Note: the PDK is modified. The flow below ran on ASAP7 with modified .lib files, in which the cells' delays, pin capacitances and power were randomly rescaled. The results are therefore not those of the original ASAP7. The other PDK files (.lef, .gds, wire RC) are unchanged.

<file path="src/rtl/k285_defs.sv">
// Shared constants for the 8b10b receive path: code-group width, K28.5 patterns,
// aligner state encoding and the error-counter saturation value.
package k285_defs;

  localparam int ANCHO = 10;

  localparam logic [ANCHO-1:0] K285_RDN = 10'b0011111010;
  localparam logic [ANCHO-1:0] K285_RDP = 10'b1100000101;

  localparam logic [7:0] ERR_SAT = 8'hFF;

  typedef enum logic {
    HUNT = 1'b0,
    SYNC = 1'b1
  } state_t;

endpackage

</file>
<file path="src/rtl/k285_bit_counter.sv">
// Mod-ANCHO bit position counter; loads 1 on a comma pulse, zero latency flags.
// Holds while enb is low; no backpressure of its own.
module k285_bit_counter
  import k285_defs::*;
#(
  parameter int WIDTH = ANCHO
) (
  input  logic clk,
  input  logic rst,
  input  logic enb,
  input  logic load,
  output logic at_first,
  output logic at_last
);

  logic [3:0] bit_cnt;

  always_ff @(posedge clk or negedge rst) begin
    if (!rst) begin
      bit_cnt <= '0;
    end else if (enb) begin
      if (load) begin
        bit_cnt <= 4'd1;
      end else if (at_last) begin
        bit_cnt <= '0;
      end else begin
        bit_cnt <= bit_cnt + 4'd1;
      end
    end
  end

  assign at_first = (bit_cnt == 4'd0);
  assign at_last  = (bit_cnt == 4'(WIDTH - 1));

endmodule

</file>
<file path="src/rtl/k285_word_aligner.sv">
// Frames the serial stream into code groups on K28.5 boundaries; strobe 1 cycle after last bit, enb stalls everything.
// K285_ALIGNER_STRIP_COMMA_EN: comma words flag esComa but raise no dataValid.
module k285_word_aligner #(
  parameter int                   ANCHO       = k285_defs::ANCHO,
  parameter logic [ANCHO-1:0]     valork285   = k285_defs::K285_RDN,
  parameter logic [ANCHO-1:0]     valork285p  = k285_defs::K285_RDP,
  parameter int                   MAXPALABRAS = 64,
  parameter int                   PwrC        = 0
) (
  input  logic             clk,
  input  logic             rst,
  input  logic             enb,
  input  logic             entrada,
  input  logic             esk285,
  output logic [ANCHO-1:0] dataOut,
  output logic             dataValid,
  output logic             esComa,
  output logic             alineado,
  output logic [7:0]       errAlineo
);

  import k285_defs::*;

  if (MAXPALABRAS < 1 || MAXPALABRAS > 255 || PwrC < 0) begin : g_bad_param
    $error("k285_word_aligner: MAXPALABRAS must be 1..255 and PwrC non-negative");
  end

  logic [ANCHO-2:0] shreg;
  logic [ANCHO-1:0] word;
  logic             at_first;
  logic             at_last;
  state_t           state;
  state_t           state_nxt;
  logic [7:0]       word_cnt;
  logic [7:0]       word_cnt_nxt;
  logic             word_done;
  logic             is_comma;
  logic             phase_err;
  logic             timeout;
  logic             strobe;

  k285_bit_counter #(
    .WIDTH (ANCHO)
  ) u_bit_counter (
    .clk      (clk),
    .rst      (rst),
    .enb      (enb),
    .load     (esk285),
    .at_first (at_first),
    .at_last  (at_last)
  );

  assign word     = {shreg, entrada};
  assign is_comma = (word == valork285) || (word == valork285p);

`ifdef K285_ALIGNER_STRIP_COMMA_EN
  assign strobe = word_done && !is_comma;
`else
  assign strobe = word_done;
`endif

  always_ff @(posedge clk or negedge rst) begin
    if (!rst) begin
      state <= HUNT;
    end else if (enb) begin
      state <= state_nxt;
    end
  end

  // A comma pulse always restarts the word and the no-comma run, even on a timeout edge.
  always_comb begin
    state_nxt    = state;
    word_cnt_nxt = word_cnt;
    word_done    = 1'b0;
    phase_err    = 1'b0;
    timeout      = 1'b0;
    case (state)
      HUNT: begin
        if (esk285) begin
          state_nxt    = SYNC;
          word_cnt_nxt = '0;
        end
      end
      SYNC: begin
        if (esk285) begin
          phase_err    = !at_first;
          word_cnt_nxt = '0;
        end else if (at_last) begin
          word_done = 1'b1;
          if (is_comma) begin
            word_cnt_nxt = '0;
          end else if (word_cnt + 8'd1 == 8'(MAXPALABRAS)) begin
            timeout      = 1'b1;
            state_nxt    = HUNT;
            word_cnt_nxt = '0;
          end else begin
            word_cnt_nxt = word_cnt + 8'd1;
          end
        end
      end
    endcase
  end

  always_ff @(posedge clk or negedge rst) begin
    if (!rst) begin
      shreg     <= '0;
      word_cnt  <= '0;
      dataOut   <= '0;
      dataValid <= 1'b0;
      esComa    <= 1'b0;
      alineado  <= 1'b0;
      errAlineo <= '0;
    end else begin
      dataValid <= 1'b0;
      esComa    <= 1'b0;
      if (enb) begin
        shreg     <= word[ANCHO-2:0];
        word_cnt  <= word_cnt_nxt;
        alineado  <= (state_nxt == SYNC);
        dataValid <= strobe;
        if (word_done) begin
          dataOut <= word;
          esComa  <= is_comma;
        end
        if ((phase_err || timeout) && errAlineo != ERR_SAT) begin
          errAlineo <= errAlineo + 8'd1;
        end
      end
    end
  end

endmodule

</file>
<file path="config.mk">
export PLATFORM = asap7
export DESIGN_NAME = k285_word_aligner
export DESIGN_NICKNAME = d
export VERILOG_FILES = /design/src/rtl/k285_defs.sv /design/src/rtl/k285_bit_counter.sv /design/src/rtl/k285_word_aligner.sv
export SDC_FILE = /design/constraint.sdc
export NUM_CORES = 1
export LEC_CHECK = 0
export BUFFER_PORTS_ARGS = -buffer_cell BUFx2_ASAP7_75t_R
export CAP_MARGIN = 20
export CORE_ASPECT_RATIO = 1.1
export CORE_MARGIN = 2
export CORE_UTILIZATION = 59
export CORNER = TC
export CTS_CLUSTER_DIAMETER = 5
export DETAILED_ROUTE_END_ITERATION = 10
export GPL_ROUTABILITY_DRIVEN = 0
export HOLD_SLACK_MARGIN = 12.0
export PLACE_DENSITY = 0.81
export SETUP_SLACK_MARGIN = 15.0
export SYNTH_ARGS = -nofsm -noshare
export SYNTH_HDL_FRONTEND = slang
export SYNTH_SLANG_ARGS = --single-unit
export TC_NLDM_LIB_FILES = /design/modified/asap7sc7p5t_AO_RVT_TT_nldm_211120.lib /design/modified/asap7sc7p5t_INVBUF_RVT_TT_nldm_220122.lib /design/modified/asap7sc7p5t_OA_RVT_TT_nldm_211120.lib /design/modified/asap7sc7p5t_SIMPLE_RVT_TT_nldm_211120.lib /design/modified/asap7sc7p5t_SEQ_RVT_TT_nldm_220123.lib
</file>
<file path="constraint.sdc">
# times in ps, capacitances in fF
create_clock -name clk -period 620 [get_ports clk]
set_clock_uncertainty 15 [all_clocks]
set_input_delay 62 -clock clk [delete_from_list [all_inputs] [get_ports clk]]
set_output_delay 62 -clock clk [all_outputs]
set_load 2 [all_outputs]
</file>
<file path="asap7_excerpts/config.mk">
# From asap7/config.mk (excerpt)
# A value set with ?= is a default, which the design's own settings replace.
export DONT_USE_CELLS          = *x1p*_ASAP7* *xp*_ASAP7*
export DONT_USE_CELLS          += SDF* ICG*
export IO_PLACER_H             ?= M4
export IO_PLACER_V             ?= M5
export MIN_ROUTING_LAYER       ?= M2
export MIN_CLK_ROUTING_LAYER   ?= M4
export MAX_ROUTING_LAYER       ?= M7
</file>
<file path="asap7_excerpts/tech.lef">
# From asap7/lef/asap7_tech_1x_201209.lef (excerpt)
LAYER M2
  TYPE ROUTING ;
  DIRECTION HORIZONTAL ;
  WIDTH 0.018 ;
  PITCH 0.045 0.036 ;
END M2
LAYER M3
  TYPE ROUTING ;
  DIRECTION VERTICAL ;
  PITCH 0.036 ;
  WIDTH 0.018 ;
END M3
LAYER M4
  TYPE ROUTING ;
  DIRECTION HORIZONTAL ;
  PITCH 0.048 ;
  WIDTH 0.024 ;
END M4
LAYER M5
  TYPE ROUTING ;
  DIRECTION VERTICAL ;
  PITCH 0.048 ;
  WIDTH 0.024 ;
END M5
LAYER M6
  TYPE ROUTING ;
  DIRECTION HORIZONTAL ;
  PITCH 0.064 ;
  WIDTH 0.032 ;
END M6
LAYER M7
  TYPE ROUTING ;
  DIRECTION VERTICAL ;
  PITCH 0.064 ;
  WIDTH 0.032 ;
  TYPE ROUTING ;
  DIRECTION VERTICAL ;
END M7
# From asap7/lef/asap7sc7p5t_28_R_1x_220121a.lef (excerpt)
SITE asap7sc7p5t
  CLASS CORE ;
  SIZE 0.054 BY 0.270 ;
END asap7sc7p5t
</file>
<file path="asap7_excerpts/setRC.tcl">
# From asap7/setRC.tcl (excerpt)
# kohm/um and fF/um, for estimates until the routed wires are extracted.
set_layer_rc -layer M2 -resistance 4.62311E-02 -capacitance 1.84542E-01
set_layer_rc -layer M3 -resistance 3.63251E-02 -capacitance 1.53955E-01
set_layer_rc -layer M4 -resistance 2.03083E-02 -capacitance 1.89434E-01
set_layer_rc -layer M5 -resistance 1.93005E-02 -capacitance 1.71593E-01
set_layer_rc -layer M6 -resistance 1.18619E-02 -capacitance 1.76146E-01
set_layer_rc -layer M7 -resistance 1.25311E-02 -capacitance 1.47030E-01
set_wire_rc -signal -resistance 3.23151E-02 -capacitance 1.73323E-01
set_wire_rc -clock -resistance 5.13971E-02 -capacitance 1.44549E-01
</file>
<file path="asap7_excerpts/modified/cells.lib">
/* Modified .lib (not the original ASAP7 values) */
/* Excerpt of the modified library that the flow read. It holds, for a selection of cell families,
   the type with the most instances after synthesis (run 1). It also covers part of the worst setup
   path after layout (run 1). Some of that path's arcs have their delay table, with only the index
   points near the path's slews and loads. Of an arc's conditions, only those that set its delay on
   the path are kept. Further tables are examples, with their first few index points only. All files
   have the units and conditions of the first. Everything else is left out. */
/* /design/modified/asap7sc7p5t_AO_RVT_TT_nldm_211120.lib (modified) */
library (asap7sc7p5t_AO_RVT_TT_nldm_211120) {
  delay_model : table_lookup;
  capacitive_load_unit (1,ff);
  leakage_power_unit : "1pW";
  time_unit : "1ps";
  voltage_unit : "1V";
  nom_voltage : 0.7;
  lu_table_template (delay_template_7x7_x1) {
    variable_1 : input_net_transition;
    variable_2 : total_output_net_capacitance;
  }
  cell (AO21x1_ASAP7_75t_R) {
    area : 0.08748;
    leakage_power () {
      value : 64.3065;
    }
    pin (Y) {
      direction : output;
      function : "(A1 * A2) + (B)";
    }
    pin (A1) {
      direction : input;
      capacitance : 0.617188;
    }
    pin (A2) {
      direction : input;
      capacitance : 0.632722;
    }
    pin (B) {
      direction : input;
      capacitance : 0.633518;
    }
  }
  cell (AOI221x1_ASAP7_75t_R) {
    area : 0.20412;
    pin (Y) {
      direction : output;
      function : "(!A1 * !B1 * !C) + (!A1 * !B2 * !C) + (!A2 * !B1 * !C) + (!A2 * !B2 * !C)";
      timing () {
        related_pin : "A1";
        timing_sense : negative_unate;
        timing_type : combinational;
        when : "(A2 * B1 * !B2 * !C)";
        cell_rise (delay_template_7x7_x1) {
          index_1 ("10, 20");
          index_2 ("5.76, 11.52, 23.04");
          values ( \
            "48.4058, 84.3471, 156.158", \
            "50.9005, 86.8845, 158.717" \
          );
        }
      }
    }
    pin (A1) {
      direction : input;
      capacitance : 0.979327;
    }
    pin (A2) {
      direction : input;
      capacitance : 0.927363;
    }
    pin (B1) {
      direction : input;
      capacitance : 0.978976;
    }
    pin (B2) {
      direction : input;
      capacitance : 0.933627;
    }
    pin (C) {
      direction : input;
      capacitance : 0.964872;
    }
  }
}
/* /design/modified/asap7sc7p5t_INVBUF_RVT_TT_nldm_220122.lib (modified) */
library (asap7sc7p5t_INVBUF_RVT_TT_nldm_211120) {
  lu_table_template (delay_template_7x7_x1) {
    variable_1 : input_net_transition;
    variable_2 : total_output_net_capacitance;
  }
  power_lut_template (power_template_7x7_x1) {
    variable_1 : input_transition_time;
    variable_2 : total_output_net_capacitance;
  }
  cell (BUFx2_ASAP7_75t_R) {
    area : 0.0729;
    leakage_power () {
      value : 58.6632;
    }
    pin (Y) {
      direction : output;
      function : "A";
      timing () {
        related_pin : "A";
        timing_sense : positive_unate;
        timing_type : combinational;
        cell_rise (delay_template_7x7_x1) {
          index_1 ("5, 10");
          index_2 ("1.44, 2.88, 5.76");
          values ( \
            "30.679, 36.6855, 47.5093", \
            "33.8994, 39.7797, 50.8018" \
          );
        }
      }
    }
    pin (A) {
      direction : input;
      capacitance : 0.544965;
    }
  }
  cell (INVx1_ASAP7_75t_R) {
    area : 0.04374;
    leakage_power () {
      value : 28.6489;
    }
    pin (Y) {
      direction : output;
      function : "!A";
      timing () {
        related_pin : "A";
        timing_sense : negative_unate;
        timing_type : combinational;
        cell_rise (delay_template_7x7_x1) {
          index_1 ("5, 10, 20");
          index_2 ("0.72, 1.44, 2.88");
          values ( \
            "10.5679, 15.0571, 23.8305", \
            "13.31, 17.7723, 26.4887", \
            "17.7376, 23.361, 32.3818" \
          );
        }
      }
      internal_power () {
        related_pin : "A";
        rise_power (power_template_7x7_x1) {
          index_1 ("5, 10, 20");
          index_2 ("0.72, 1.44");
          values ( \
            "0.188443, 0.193373", \
            "0.180167, 0.184819", \
            "0.177266, 0.180206" \
          );
        }
      }
    }
    pin (A) {
      direction : input;
      capacitance : 0.781109;
    }
  }
}
/* /design/modified/asap7sc7p5t_OA_RVT_TT_nldm_211120.lib (modified) */
library (asap7sc7p5t_OA_RVT_TT_nldm_211120) {
  lu_table_template (delay_template_7x7_x1) {
    variable_1 : input_net_transition;
    variable_2 : total_output_net_capacitance;
  }
  power_lut_template (power_template_7x7_x1) {
    variable_1 : input_transition_time;
    variable_2 : total_output_net_capacitance;
  }
  cell (OA21x2_ASAP7_75t_R) {
    area : 0.10206;
    leakage_power () {
      value : 90.6892;
    }
    pin (Y) {
      direction : output;
      function : "(A1 * B) + (A2 * B)";
      timing () {
        related_pin : "A1";
        timing_sense : positive_unate;
        timing_type : combinational;
        cell_rise (delay_template_7x7_x1) {
          index_1 ("5, 10, 20");
          index_2 ("1.44, 2.88");
          values ( \
            "28.8178, 33.8564", \
            "30.8957, 35.9309", \
            "35.4183, 40.3771" \
          );
        }
      }
      internal_power () {
        related_pin : "B";
        when : "(!A1 * A2)";
        rise_power (power_template_7x7_x1) {
          index_1 ("5, 10, 20");
          index_2 ("1.44, 2.88");
          values ( \
            "0.180214, 0.188922", \
            "0.176372, 0.184818", \
            "0.17203, 0.17594" \
          );
        }
      }
    }
    pin (A1) {
      direction : input;
      capacitance : 0.721089;
    }
    pin (A2) {
      direction : input;
      capacitance : 0.760358;
    }
    pin (B) {
      direction : input;
      capacitance : 0.74445;
    }
  }
}
/* /design/modified/asap7sc7p5t_SIMPLE_RVT_TT_nldm_211120.lib (modified) */
library (asap7sc7p5t_SIMPLE_RVT_TT_nldm_211120) {
  lu_table_template (delay_template_7x7_x1) {
    variable_1 : input_net_transition;
    variable_2 : total_output_net_capacitance;
  }
  cell (AND4x1_ASAP7_75t_R) {
    area : 0.10206;
    leakage_power () {
      value : 51.5916;
    }
    pin (Y) {
      direction : output;
      function : "(A * B * C * D)";
    }
    pin (A) {
      direction : input;
      capacitance : 0.707598;
    }
    pin (B) {
      direction : input;
      capacitance : 0.6575;
    }
    pin (C) {
      direction : input;
      capacitance : 0.653672;
    }
    pin (D) {
      direction : input;
      capacitance : 0.675657;
    }
  }
  cell (AND5x2_ASAP7_75t_R) {
    area : 0.2916;
    pin (Y) {
      direction : output;
      function : "(A * B * C * D * E)";
      timing () {
        related_pin : "E";
        timing_sense : positive_unate;
        timing_type : combinational;
        cell_fall (delay_template_7x7_x1) {
          index_1 ("5, 10, 20, 40");
          index_2 ("5.76, 11.52");
          values ( \
            "61.5453, 78.8436", \
            "64.3696, 81.6704", \
            "70.3603, 87.6627", \
            "83.3988, 100.834" \
          );
        }
      }
    }
    pin (A) {
      direction : input;
      capacitance : 1.18692;
    }
    pin (B) {
      direction : input;
      capacitance : 1.12928;
    }
    pin (C) {
      direction : input;
      capacitance : 1.1636;
    }
    pin (D) {
      direction : input;
      capacitance : 1.12767;
    }
    pin (E) {
      direction : input;
      capacitance : 1.11257;
    }
  }
  cell (NAND2x1_ASAP7_75t_R) {
    area : 0.08748;
    leakage_power () {
      value : 39.2313;
    }
    pin (Y) {
      direction : output;
      function : "(!A) + (!B)";
      timing () {
        related_pin : "A";
        timing_sense : negative_unate;
        timing_type : combinational;
        cell_rise (delay_template_7x7_x1) {
          index_1 ("5, 10, 20");
          index_2 ("0.72, 1.44, 2.88");
          values ( \
            "16.0845, 20.679, 29.6403", \
            "18.7434, 23.4887, 32.4201", \
            "24.4136, 29.0695, 38.1116" \
          );
        }
      }
    }
    pin (A) {
      direction : input;
      capacitance : 1.0991;
    }
    pin (B) {
      direction : input;
      capacitance : 1.09927;
    }
  }
  cell (NOR2x1_ASAP7_75t_R) {
    area : 0.08748;
    leakage_power () {
      value : 36.9283;
    }
    pin (Y) {
      direction : output;
      function : "(!A * !B)";
      timing () {
        related_pin : "A";
        timing_sense : negative_unate;
        timing_type : combinational;
        cell_rise (delay_template_7x7_x1) {
          index_1 ("5, 10");
          index_2 ("0.72, 1.44, 2.88");
          values ( \
            "17.7576, 23.1257, 33.701", \
            "20.6345, 26.045, 36.6752" \
          );
        }
      }
    }
    pin (A) {
      direction : input;
      capacitance : 1.11151;
    }
    pin (B) {
      direction : input;
      capacitance : 1.12907;
    }
  }
  cell (OR3x1_ASAP7_75t_R) {
    area : 0.08748;
    leakage_power () {
      value : 54.3326;
    }
    pin (Y) {
      direction : output;
      function : "(A) + (B) + (C)";
      timing () {
        related_pin : "A";
        timing_sense : positive_unate;
        timing_type : combinational;
        cell_rise (delay_template_7x7_x1) {
          index_1 ("5, 10, 20");
          index_2 ("0.72, 1.44, 2.88");
          values ( \
            "18.4935, 22.7473, 30.8312", \
            "20.8228, 25.0685, 33.1651", \
            "24.819, 29.075, 37.1806" \
          );
        }
      }
    }
    pin (A) {
      direction : input;
      capacitance : 0.757132;
    }
    pin (B) {
      direction : input;
      capacitance : 0.707919;
    }
    pin (C) {
      direction : input;
      capacitance : 0.708285;
    }
  }
  cell (TIEHIx1_ASAP7_75t_R) {
    area : 0.04374;
    leakage_power () {
      value : 0.569941;
    }
    pin (H) {
      direction : output;
      function : "1";
    }
  }
  cell (XNOR2x2_ASAP7_75t_R) {
    area : 0.16038;
    leakage_power () {
      value : 179.768;
    }
    pin (Y) {
      direction : output;
      function : "(A * B) + (!A * !B)";
      timing () {
        related_pin : "B";
        timing_sense : positive_unate;
        timing_type : combinational;
        when : "A";
        cell_rise (delay_template_7x7_x1) {
          index_1 ("10, 20, 40");
          index_2 ("1.44, 2.88");
          values ( \
            "28.8684, 33.4313", \
            "32.871, 37.409", \
            "39.9527, 44.5535" \
          );
        }
      }
    }
    pin (A) {
      direction : input;
      capacitance : 1.22555;
    }
    pin (B) {
      direction : input;
      capacitance : 1.18484;
    }
  }
}
/* /design/modified/asap7sc7p5t_SEQ_RVT_TT_nldm_220123.lib (modified) */
library (asap7sc7p5t_SEQ_RVT_TT_nldm_220123) {
  lu_table_template (delay_template_7x7) {
    variable_1 : input_net_transition;
    variable_2 : total_output_net_capacitance;
  }
  power_lut_template (passive_power_template_7x1) {
    variable_1 : input_transition_time;
  }
  cell (DFFASRHQNx1_ASAP7_75t_R) {
    area : 0.37908;
    leakage_power () {
      value : 216.416;
    }
    pin (QN) {
      direction : output;
      function : "IQN";
      timing () {
        related_pin : "CLK";
        timing_sense : non_unate;
        timing_type : rising_edge;
        cell_fall (delay_template_7x7) {
          index_1 ("80, 160, 320");
          index_2 ("1.44, 2.88, 5.76, 11.52");
          values ( \
            "83.2681, 93.0903, 107.605, 130.976", \
            "95.3885, 105.197, 119.712, 143.063", \
            "111.693, 121.468, 135.968, 159.353" \
          );
        }
      }
    }
    pin (CLK) {
      direction : input;
      capacitance : 0.615656;
      internal_power () {
        when : "(!D * !RESETN * !SETN * !QN)";
        rise_power (passive_power_template_7x1) {
          index_1 ("5, 10, 20");
          values ( \
            "0.368479, 0.364469, 0.357735" \
          );
        }
      }
    }
    pin (D) {
      direction : input;
      capacitance : 0.747033;
    }
    pin (RESETN) {
      direction : input;
      capacitance : 0.983921;
    }
    pin (SETN) {
      direction : input;
      capacitance : 1.43567;
    }
    ff (IQN,IQNN) {
      clear : "!SETN";
      clocked_on : "CLK";
      next_state : "!D";
      preset : "!RESETN";
    }
  }
}
</file>
Results with the modified .lib:
**Cells and area after synthesis (run 1), for the excerpt's cell types**

Cells by type:

| cell type | number | total area (µm²) |
|---|---|---|
| INVx1 | 44 | 1.925 |
| DFFASRHQNx1 | 42 | 15.921 |
| OA21x2 | 22 | 2.245 |
| NAND2x1 | 18 | 1.575 |
| AO21x1 | 15 | 1.312 |
| OR3x1 | 9 | 0.787 |
| AND4x1 | 8 | 0.816 |
| NOR2x1 | 7 | 0.612 |
| XNOR2x2 | 5 | 0.802 |
| BUFx2 | 5 | 0.364 |
| AND5x2 | 1 | 0.292 |
| AOI221x1 | 1 | 0.204 |
| TIEHIx1 | 1 | 0.044 |
| types not in the excerpt (18) | 49 | 5.395 |
| total | 227 | 32.295 |

**Worst setup path after layout (run 1), arc by arc**

With extracted wires. A load is pins plus wire; the timer also models wire resistance, so a delay can differ from the table's value at that load.

- Path type: reg-to-reg
- Launch clock arrival: 109.4 ps

Arc by arc:

| cell type | timing arc | transitions | input wire delay (ps) | slew at the input (ps) | fanout | output load (fF) | arc delay (ps) | arrival at the output (ps) |
|---|---|---|---|---|---|---|---|---|
| DFFASRHQNx1 | CLK->QN | rise->fall | 0.0 | 82.8 | 5 | 5.58 | 106.8 | 216.2 |
| AND2x4 | A->Y | fall->fall | 0.5 | 61.6 | 1 | 1.11 | 58.8 | 275.4 |
| AND5x2 | E->Y | fall->fall | 0.1 | 15.1 | 2 | 1.59 | 54.9 | 330.4 |
| AOI221x1 | A1->Y | fall->rise | 0.2 | 19.4 | 12 | 14.06 | 100.2 | 430.8 |
| AO31x2 | A2->Y | rise->rise | 3.1 | 212.7 | 7 | 6.85 | 63.2 | 497.0 |
| AND4x2 | B->Y | rise->rise | 1.2 | 41.6 | 2 | 2.37 | 77.6 | 575.9 |
| XNOR2x2 | B->Y | rise->rise | 0.1 | 36.5 | 1 | 0.79 | 36.6 | 612.6 |

- Arrival time: 612.7 ps
- Required time: 694.9 ps
- Path slack: 82.2 ps

Results with the modified .lib:
==> results of run 1 <==
## registers in the layout, summed over array words and instances, names as in the netlist
name                   count
dataValid                  1
u_bit_counter.bit_cnt      4
dataOut                   10
esComa                     1
shreg                      9
errAlineo                  8
word_cnt                   8
alineado                   1
## area by class of cell
| class | count | share of cell area |
|---|---|---|
| sequential | 42 | 0.412 |
| multi-input combinational | 127 | 0.345 |
| timing repair buffer | 32 | 0.0615 |
| inverter | 47 | 0.0544 |
| tie | 42 | 0.0476 |
| tap | 56 | 0.0423 |
| clock buffer | 8 | 0.0374 |
## how the worst min path moves through the flow
stage | to | slack, ps | cells after the start
global placement | word_cnt[7]$_DFFE_PN0P_ | 61 | 1
finish | dataOut[5]$_DFFE_PN0P_ | 26 | 3
detailed placement | word_cnt[7]$_DFFE_PN0P_ | 61 | 1
global route | dataOut[5]$_DFFE_PN0P_ | 22 | 3
CTS | dataOut[6]$_DFFE_PN0P_ | 27 | 3
floorplan | alineado$_DFFE_PN0P_ | 24 | 0
## logic make-up (layout without fill, tap and decap cells)
group                  count (synthesis)  in the layout
AND/OR/NAND/NOR                       68             68
buffers and inverters                 57             87
AO/OA/AOI/OAI                         54             54
flip-flops                            42             42
XOR/XNOR                               5              5
other                                  1             42
## layer usage
metal	vias up	track usage	wire (um)
M7	-	0	0
M6	0	0	0
M5	0	0.0162	18
M4	17	0.0178	40
M3	92	0.105	271
M2	1194	0.110	203
M1	836	-	-
## critical path, cell delays in order, from the launching register on
cell and delay [ps]:
DFFASRHQNx1_ASAP7_75t_R 107, AND2x4_ASAP7_75t_R 59, AND5x2_ASAP7_75t_R 55, AOI221x1_ASAP7_75t_R 100
AO31x2_ASAP7_75t_R 63, AND4x2_ASAP7_75t_R 78, XNOR2x2_ASAP7_75t_R 37
## per-stage QoR
| stage | utilization | worst slack [ps] | area [um^2] | power, mW | instances |
|---|---|---|---|---|---|
| 2_1_floorplan | - | 165 | 34.1 | 0.236 | 268 |
| 3_3_place_gp | 0.699 | 104 | 36.8 | 0.266 | 341 |
| 3_5_place_dp | 0.699 | 100 | 36.8 | 0.267 | 341 |
| 4_1_cts | 0.733 | 83.9 | 38.6 | 0.374 | 354 |
| 5_1_grt | 0.733 | 67.4 | 38.6 | 0.383 | 354 |
| 6_report | 0.733 | 82.2 | 38.6 | 0.372 | 354 |
## report_power, final
group	leakage (nW)	switching, mW	internal (mW)
clock	0.895	0.0322	0.0763
combinational	8.33	0.0500	0.0600
sequential	5.39	0.0217	0.132
total	14.6	0.104	0.268
## repair_timing
action | in CTS | in global routing
hold endpoints to repair | 24 | 0
resized for setup | 0 | 0
hold buffers | 5 | 0
## synth_stat cells
library cell              n
BUFx6f_ASAP7_75t_R        2
NOR2x2_ASAP7_75t_R        1
AO32x1_ASAP7_75t_R        1
OAI21x1_ASAP7_75t_R       3
AND4x1_ASAP7_75t_R        8
NAND2x1_ASAP7_75t_R      18
AND3x1_ASAP7_75t_R        8
AND4x2_ASAP7_75t_R        2
AND5x2_ASAP7_75t_R        1
BUFx3_ASAP7_75t_R         3
INVx1_ASAP7_75t_R        44
AND2x2_ASAP7_75t_R        5
AO21x1_ASAP7_75t_R       15
AO22x1_ASAP7_75t_R        4
TIEHIx1_ASAP7_75t_R       1
AND5x1_ASAP7_75t_R        2
AO31x2_ASAP7_75t_R        1
OA21x2_ASAP7_75t_R       22
OR4x2_ASAP7_75t_R         3
BUFx2_ASAP7_75t_R         5
OR2x2_ASAP7_75t_R         2
AOI211x1_ASAP7_75t_R      1
XNOR2x2_ASAP7_75t_R       5
DFFASRHQNx1_ASAP7_75t_R  42
OR3x1_ASAP7_75t_R         9
NAND2x2_ASAP7_75t_R       1
AOI221x1_ASAP7_75t_R      1
AOI21x1_ASAP7_75t_R       6
AND2x4_ASAP7_75t_R        1
INVx2_ASAP7_75t_R         3
NOR2x1_ASAP7_75t_R        7
==> impl_metrics.ini, run 1 <==
[timing]
final_max_slew_viol_count = 0
final.setup.tns_ps = 0
finalCriticalPeriod_ps = 538
worst_slew_pin_slew_ps = 213
fmaxAchievable_ghz = 1.86
hold_ws_ps = 26.1
final-setup-viol-count = 0
timing.slew.headroom = 0.335
hold_viol_final = 0
fin_crit_sh = 0.867
rsz_0062_raised_after_global_routing = no

[detailed_routing]
routedWlPerCell_um = 1.51
drt-vias-per-instance = 6.04
drtAntennaViolNets = 0
drtPass1Iterations = 2
routed_wl_um = 535
detail_route.drc_violations = 0
vias = 2139
initialDrtViolationCount = 72

[synthesis]
synth-xor-area-share = 0.0248
postSynthCellCount = 227
yosys.area_share.simple = 0.206
netlist-cell-type-count = 31
synth.yosys.seq_area_share = 0.493
synth_area_um2 = 32.3
synth_top_area_share = 0.493
synth_largest_area_cell = DFFASRHQNx1_ASAP7_75t_R
post_synthesis_compound_gate_area_fraction = 0.181
largest_family_of_logic_cells_by_synthesized_area = simple AND/OR/NAND/NOR gates
yosys_warnings = 1
mean_post_synth_cell_area_um2 = 0.142
ys_seq_elements = 42
synth_fa_ha_area_frac = 0
synth.top_cells.by_area = DFFASRHQNx1_ASAP7_75t_R, OA21x2_ASAP7_75t_R, INVx1_ASAP7_75t_R

[setup_path]
worst_r2r_path_depth = 6
worst_r2r_startpoint = shreg[4]$_DFFE_PN0P_
crit_path_start_kind = register
r2r_end = errAlineo[4]$_DFFE_PN0P_
setup.reg_to_reg.worst_slack_ps = 82
worst_setup_end_kind = register
crit_path_start = shreg[4]$_DFFE_PN0P_
worst_setup_endpoint = errAlineo[4]$_DFFE_PN0P_
cp.required_ps = 695
arrival_time_worst_endpoint_ps = 613
crit_type = reg2reg
critPathMaxFanout = 12

[min_path]
min-delay-path-class = in2async

[final_layout]
ff_latch_area_um2 = 15.9
layout_cell_share_with_drive_strength_beyond_1 = 0.292
final_common_cell = INVx1_ASAP7_75t_R
fin_nets = 302
diodes = 0
commonest_cells_after_routing_fill_and_taps_aside = INVx1_ASAP7_75t_R, DFFASRHQNx1_ASAP7_75t_R, TIEHIx1_ASAP7_75t_R, BUFx2_ASAP7_75t_R, OA21x2_ASAP7_75t_R
area_delta_synth_final_pct = 19.6
fillCellCount = 268
multi_input_area_um2 = 13.3

[floorplanning]
initial_core_util = 0.613
width_of_the_die_um = 11.1
ios = 26
die_area_um2 = 130
die-height_um = 11.8
num_rows = 28
floorplan.core_area_um2 = 52.7

[pwr]
ir_drop_mv = 2.65
static-leakage-power_nw = 14.6
pwr_density_cell_nw_per_um2 = 9640

[run]
cap_viol_max_count = 0

[global_routing]
first_global_vias = 1939
grt_pass1_wl_um = 889
maximum_number_of_pins_on_one_net_before_global_route_repair = 25
grt_remaining_overflow = 0
gr-usage-all-layers = 0.0511

[clocking]
numClockSinks = 42
worst_skew_pair.late_latency_ps = 112
post_cts_setup_buffers = 0
worst_setup_hold_path_clk_slew_ps = 85
cts_buffers = 5
clk_path_buf_depth = 2
tritoncts = done
root_buf_cell = BUFx2_ASAP7_75t_R
htree_levels = 2

[run_status]
run_status = completed

[placement]
detailed_place_hpwl_um = 401
numPortBuffers = 25
(Power assumes the default switching activity.)
==> run 2: changes to the inputs <==
Settings changed: CORE_UTILIZATION 59 to 61, CTS_BUF_LIST set to BUFx2_ASAP7_75t_R BUFx4_ASAP7_75t_R BUFx8_ASAP7_75t_R, PLACE_DENSITY 0.81 to 0.84.
Results with the modified .lib:
==> run 2 against run 1 <==
  * Sequential power is essentially flat
  * Global-route usage grew 0.089 points
  * Clock power down 54%
  * Hold slack got worse by 2.1 ps
  * Setup slack better by 20 ps
  * Flip-flop and latch count unchanged
  * Combinational power about the same
  * Register-to-register slack improved by 20 ps
  * Largest cell class unchanged
  * Highest routed layer unchanged
==> impl_metrics.ini, run 2 (synthesis gave the netlist of run 1 again) <==
[clocking]
numClockSinks = 42
worst_skew_pair.late_latency_ps = 112
clk_path_buf_depth = 2
root_buf_cell = BUFx2_ASAP7_75t_R
number_of_cells_upsized_or_downsized_after_cts = 0
htree_levels = 2
worst_setup_hold_path_clk_slew_ps = 80
tritoncts = done
cts_buffers = 5

[setup_path]
worst_setup_end_kind = register
cp.required_ps = 703
critPathMaxFanout = 21
crit_path_start_kind = register
arrival_time_worst_endpoint_ps = 601
crit_type = reg2reg

[floorplanning]
width_of_the_die_um = 10.9
die-height_um = 11.6
ios = 26
initial_core_util = 0.646
num_rows = 27
die_area_um2 = 127
floorplan.core_area_um2 = 50.0

[global_routing]
gr-usage-all-layers = 0.0520
grt_pass1_wl_um = 885
maximum_number_of_pins_on_one_net_before_global_route_repair = 26
grt_use_m2 = 0.110
grt_remaining_overflow = 0
m3_usage = 0.106
first_global_vias = 1975
global_route.usage.m4 = 0.0180
top_usage_layer = M2

[detailed_routing]
detail_route.drc_violations = 0
drtPass1Iterations = 2
routed_wl_um = 521
drt-vias-per-instance = 6.08
initialDrtViolationCount = 48
vias = 2152
m3_length_um = 261
drt-m2-wl_um = 195
drtAntennaViolNets = 0
routedWlPerCell_um = 1.47
wl_m4_um = 47

[timing]
final.setup.tns_ps = 0
rsz_0062_raised_after_global_routing = no
final-setup-viol-count = 0
final_max_slew_viol_count = 0
finalCriticalPeriod_ps = 517
hold_viol_final = 0
layout_setup_ws_ps = 103
fin_crit_sh = 0.835
worst_slew_pin_slew_ps = 171
fmaxAchievable_ghz = 1.93
hold_ws_ps = 24.0
timing.slew.headroom = 0.465

[final_layout]
area_delta_synth_final_pct = 17.2
registers.top_by_ff_count = dataOut
layout_cell_share_with_drive_strength_beyond_1 = 0.297
commonest_cells_after_routing_fill_and_taps_aside = INVx1_ASAP7_75t_R, DFFASRHQNx1_ASAP7_75t_R, TIEHIx1_ASAP7_75t_R, BUFx2_ASAP7_75t_R, OA21x2_ASAP7_75t_R
diodes = 0
layout_top_registers = dataOut x10, shreg x9
largest_reg_flops = 10
final_cell_area_um2 = 37.9
fin_nets = 304
final_common_cell = INVx1_ASAP7_75t_R

[pwr]
ir_drop_mv = 1.83
pwr_density_cell_nw_per_um2 = 8270
total_power_mw = 0.313
static-leakage-power_nw = 14.1

[min_path]
min-delay-path-class = in2async

[run_status]
run_status = completed

[placement]
numPortBuffers = 25
place_area_um2 = 36.8
place_ws_ps = 92.7
detailed_place_hpwl_um = 396

[run]
cap_viol_max_count = 0
run 2: changes by cell type in the layout (fill, tap and decap cells not counted):
cell and change:
BUFx3_ASAP7_75t_R +1, INVx2_ASAP7_75t_R +2, BUFx2_ASAP7_75t_R +1, BUFx10_ASAP7_75t_R -1
BUFx24_ASAP7_75t_R -2, BUFx4_ASAP7_75t_R +1
run 2: through the flow:
| step | std cells | utilization |
|---|---|---|
| final | 354 | 0.757 |
| after global placement | 340 | 0.737 |
| after CTS | 353 | 0.756 |
| after detailed placement | 340 | 0.737 |
| after floorplan | 268 | - |
| after global routing | 354 | 0.757 |
run 2: area by class of cell:
cell class / count / area, um^2
sequential: 42 / 15.9
multi-input combinational: 127 / 13.3
fill: 265 / 12.1
timing repair buffer: 34 / 2.54
inverter: 47 / 2.10
tie: 42 / 1.84
tap: 54 / 1.57
clock buffer: 6 / 0.467
clock inverter: 2 / 0.117
run 2: routing by layer:
metal,vias to the layer above,part of all wire
M3,121,0.50
M4,19,0.090
M6,0,0
M5,0,0.033
M2,1172,0.37
M1,840,-
M7,-,0
run 2: critical path: stages (launching register included):
cell and delay [ps]:
DFFASRHQNx1_ASAP7_75t_R 107, INVx2_ASAP7_75t_R 37, AND5x1_ASAP7_75t_R 83, INVx1_ASAP7_75t_R 28, OR3x1_ASAP7_75t_R 56, INVx2_ASAP7_75t_R 84
AND2x2_ASAP7_75t_R 72, AO21x1_ASAP7_75t_R 21
run 2: final timing paths:
kind                                                 startpoint                                   end  slack, ps  depth (start not counted)
max                        u_bit_counter.bit_cnt[0]$_DFFE_PN0P_                dataOut[0]$_DFFE_PN0P_        103                          7
min                                                         rst              errAlineo[6]$_DFFE_PN0P_         24                          3
max reg2reg                u_bit_counter.bit_cnt[0]$_DFFE_PN0P_                dataOut[0]$_DFFE_PN0P_        103                          7
min reg2reg                             word_cnt[7]$_DFFE_PN0P_               word_cnt[7]$_DFFE_PN0P_         61                          1
max in group asynchronous                                   rst  u_bit_counter.bit_cnt[3]$_DFFE_PN0P_        518                          3
min in group clk                                        entrada                  shreg[0]$_DFFE_PN0P_         41                          4
run 2: timing repair:
action                                  4_1_cts  5_1_grt
endpoints found under the setup margin        0        0
endpoints found under the hold margin        20        1
setup buffers                                 0        0
hold buffers                                  5        1
run 2: where the power goes:
| group | switching (mW) | total [mW] | internal, mW |
|---|---|---|---|
| clock | 0.0305 | 0.0500 | 0.0195 |
| sequential | 0.0214 | 0.153 | 0.132 |
| combinational | 0.0494 | 0.110 | 0.0604 |
==> run 3: changes to the inputs <==
Clock period 620 ps to 490 ps, I/O delays scaled along.
Results with the modified .lib:
==> run 3 against run 2 <==
  * Combinational power grew 45%
  * Fmax is 12% higher
  * Highest routed layer unchanged
  * Non-clock buffer count rose by 23
  * Critical path depth is 1 lower
  * Sequential power rose by 25%
  * Utilization increased by 4.6 points
  * Setup slack worse by 75 ps
  * Final cell count up 6.5%
  * Design area increased by 6.1%
  * Hold slack got worse by 10 ps
==> impl_metrics.ini, run 3 (synthesis gave the netlist of run 1 again) <==
[placement]
detailed_place_hpwl_um = 430
place_area_um2 = 38.0
place_ws_ps = 22.9
numPortBuffers = 25

[setup_path]
critical_path.n_buffers_inverters = 1
timing.critical_path.mode_cell = AND4x1_ASAP7_75t_R
crit_path_start_kind = register
critPathMaxStageDelay_ps = 85
path_cells = INVx1 -> AND4x1 -> AND4x1 -> AO31x2 -> AND4x2 -> XNOR2x2
crit_type = reg2reg
critical-path-top-delay-family = simple AND/OR/NAND/NOR gates
arrival_time_worst_endpoint_ps = 539
critPathSlowestCell = DFFASRHQNx1_ASAP7_75t_R
critPathMaxFanout = 7
cp.required_ps = 566
worst_setup_end_kind = register

[floorplanning]
initial_core_util = 0.646
die_area_um2 = 127
width_of_the_die_um = 10.9
ios = 26
die-height_um = 11.6
num_rows = 27
floorplan.core_area_um2 = 50.0

[detailed_routing]
routed_wl_um = 591
drtPass1Iterations = 3
initialDrtViolationCount = 43
detail_route.drc_violations = 0
drtAntennaViolNets = 0
drt-vias-per-instance = 6.01
vias = 2267
routedWlPerCell_um = 1.57

[pwr]
static-leakage-power_nw = 15.8
ir_drop_mv = 2.11
pwr_density_cell_nw_per_um2 = 10300
total_power_mw = 0.412

[timing]
layout_setup_ws_ps = 27.5
finalCriticalPeriod_ps = 462
fmaxAchievable_ghz = 2.16
final.setup.tns_ps = 0
hold_ws_ps = 13.5
hold_viol_final = 0
final-setup-viol-count = 0
final_max_slew_viol_count = 0
worst_slew_pin_slew_ps = 100
timing.slew.headroom = 0.687
rsz_0062_raised_after_global_routing = no
fin_crit_sh = 0.944

[global_routing]
grt_remaining_overflow = 0
first_global_vias = 2149
grt_pass1_wl_um = 971
gr-usage-all-layers = 0.0570
maximum_number_of_pins_on_one_net_before_global_route_repair = 31

[min_path]
min-delay-path-class = in2async

[clocking]
worst_setup_hold_path_clk_slew_ps = 91
worst_skew_pair.late_latency_ps = 115
htree_levels = 2
cts_buffers = 5
numClockSinks = 42
tritoncts = done
root_buf_cell = BUFx2_ASAP7_75t_R
clk_path_buf_depth = 2

[final_layout]
layout_top_registers = dataOut x10, shreg x9
final_cell_area_um2 = 40.2
fillCellCount = 240
ff_latch_area_um2 = 15.9
commonest_cells_after_routing_fill_and_taps_aside = INVx1_ASAP7_75t_R, DFFASRHQNx1_ASAP7_75t_R, TIEHIx1_ASAP7_75t_R, BUFx2_ASAP7_75t_R, OA21x2_ASAP7_75t_R
registers.top_by_ff_count = dataOut
final_common_cell = INVx1_ASAP7_75t_R
largest_reg_flops = 10
layout_cell_share_with_drive_strength_beyond_1 = 0.347
fin_nets = 327
multi_input_area_um2 = 13.3
diodes = 0
area_delta_synth_final_pct = 24.4

[run]
cap_viol_max_count = 0

[run_status]
run_status = completed
==> run 3: repair_timing <==
action,4_1_cts,5_1_grt
hold buffers,7,1
setup endpoints to repair,13,16
pin swaps,1,3
hold endpoints to repair,38,2
setup buffers,2,8
==> run 3: cell type report <==
class | instances | area share
Clock buffer | 5 | 0.00907
Tie cell | 42 | 0.0457
Multi-Input combinational cell | 127 | 0.331
Sequential cell | 42 | 0.396
Tap cell | 54 | 0.0392
Clock inverter | 3 | 0.00508
Inverter | 47 | 0.0523
Timing Repair Buffer | 57 | 0.121
==> run 3: worst min-delay path: stages <==
cell               delay (ps)
BUFx2_ASAP7_75t_R          23
BUFx2_ASAP7_75t_R          31
BUFx3_ASAP7_75t_R          33
BUFx3_ASAP7_75t_R          60
==> run 3: path summary, 6_finish.rpt <==
path	from	to	slack (ps)	cells after the start
setup / recovery	u_bit_counter.bit_cnt[3]$_DFFE_PN0P_	errAlineo[4]$_DFFE_PN0P_	28	6
hold / removal	rst	word_cnt[2]$_DFFE_PN0P_	14	4
setup reg to reg	u_bit_counter.bit_cnt[3]$_DFFE_PN0P_	errAlineo[4]$_DFFE_PN0P_	28	6
hold reg to reg	word_cnt[7]$_DFFE_PN0P_	word_cnt[7]$_DFFE_PN0P_	60	1
max in group asynchronous	rst	dataValid$_DFF_PN0_	389	4
min in group clk	enb	shreg[3]$_DFFE_PN0P_	23	4
==> run 3: stage by stage <==
step	utilization	cells
after global routing	0.803	377
after CTS	0.787	368
after floorplan	-	268
after detailed placement	0.760	351
after global placement	0.760	351
final	0.803	377
==> run 3: where the power goes <==
group          switching, mW  internal, mW
Clock                 0.0410        0.0209
Combinational         0.0704        0.0884
Sequential            0.0240         0.167
Total                  0.135         0.276
==> run 3: layer usage <==
metal | wire [um] | share of wire | global-route usage | vias up
M1 | - | - | - | 886
M2 | 211 | 0.36 | 0.118 | 1227
M3 | 318 | 0.54 | 0.121 | 132
M4 | 46 | 0.078 | 0.0192 | 22
M5 | 16 | 0.027 | 0.0171 | 0
M6 | 0 | 0 | 0 | 0
M7 | 0 | 0 | 0 | -
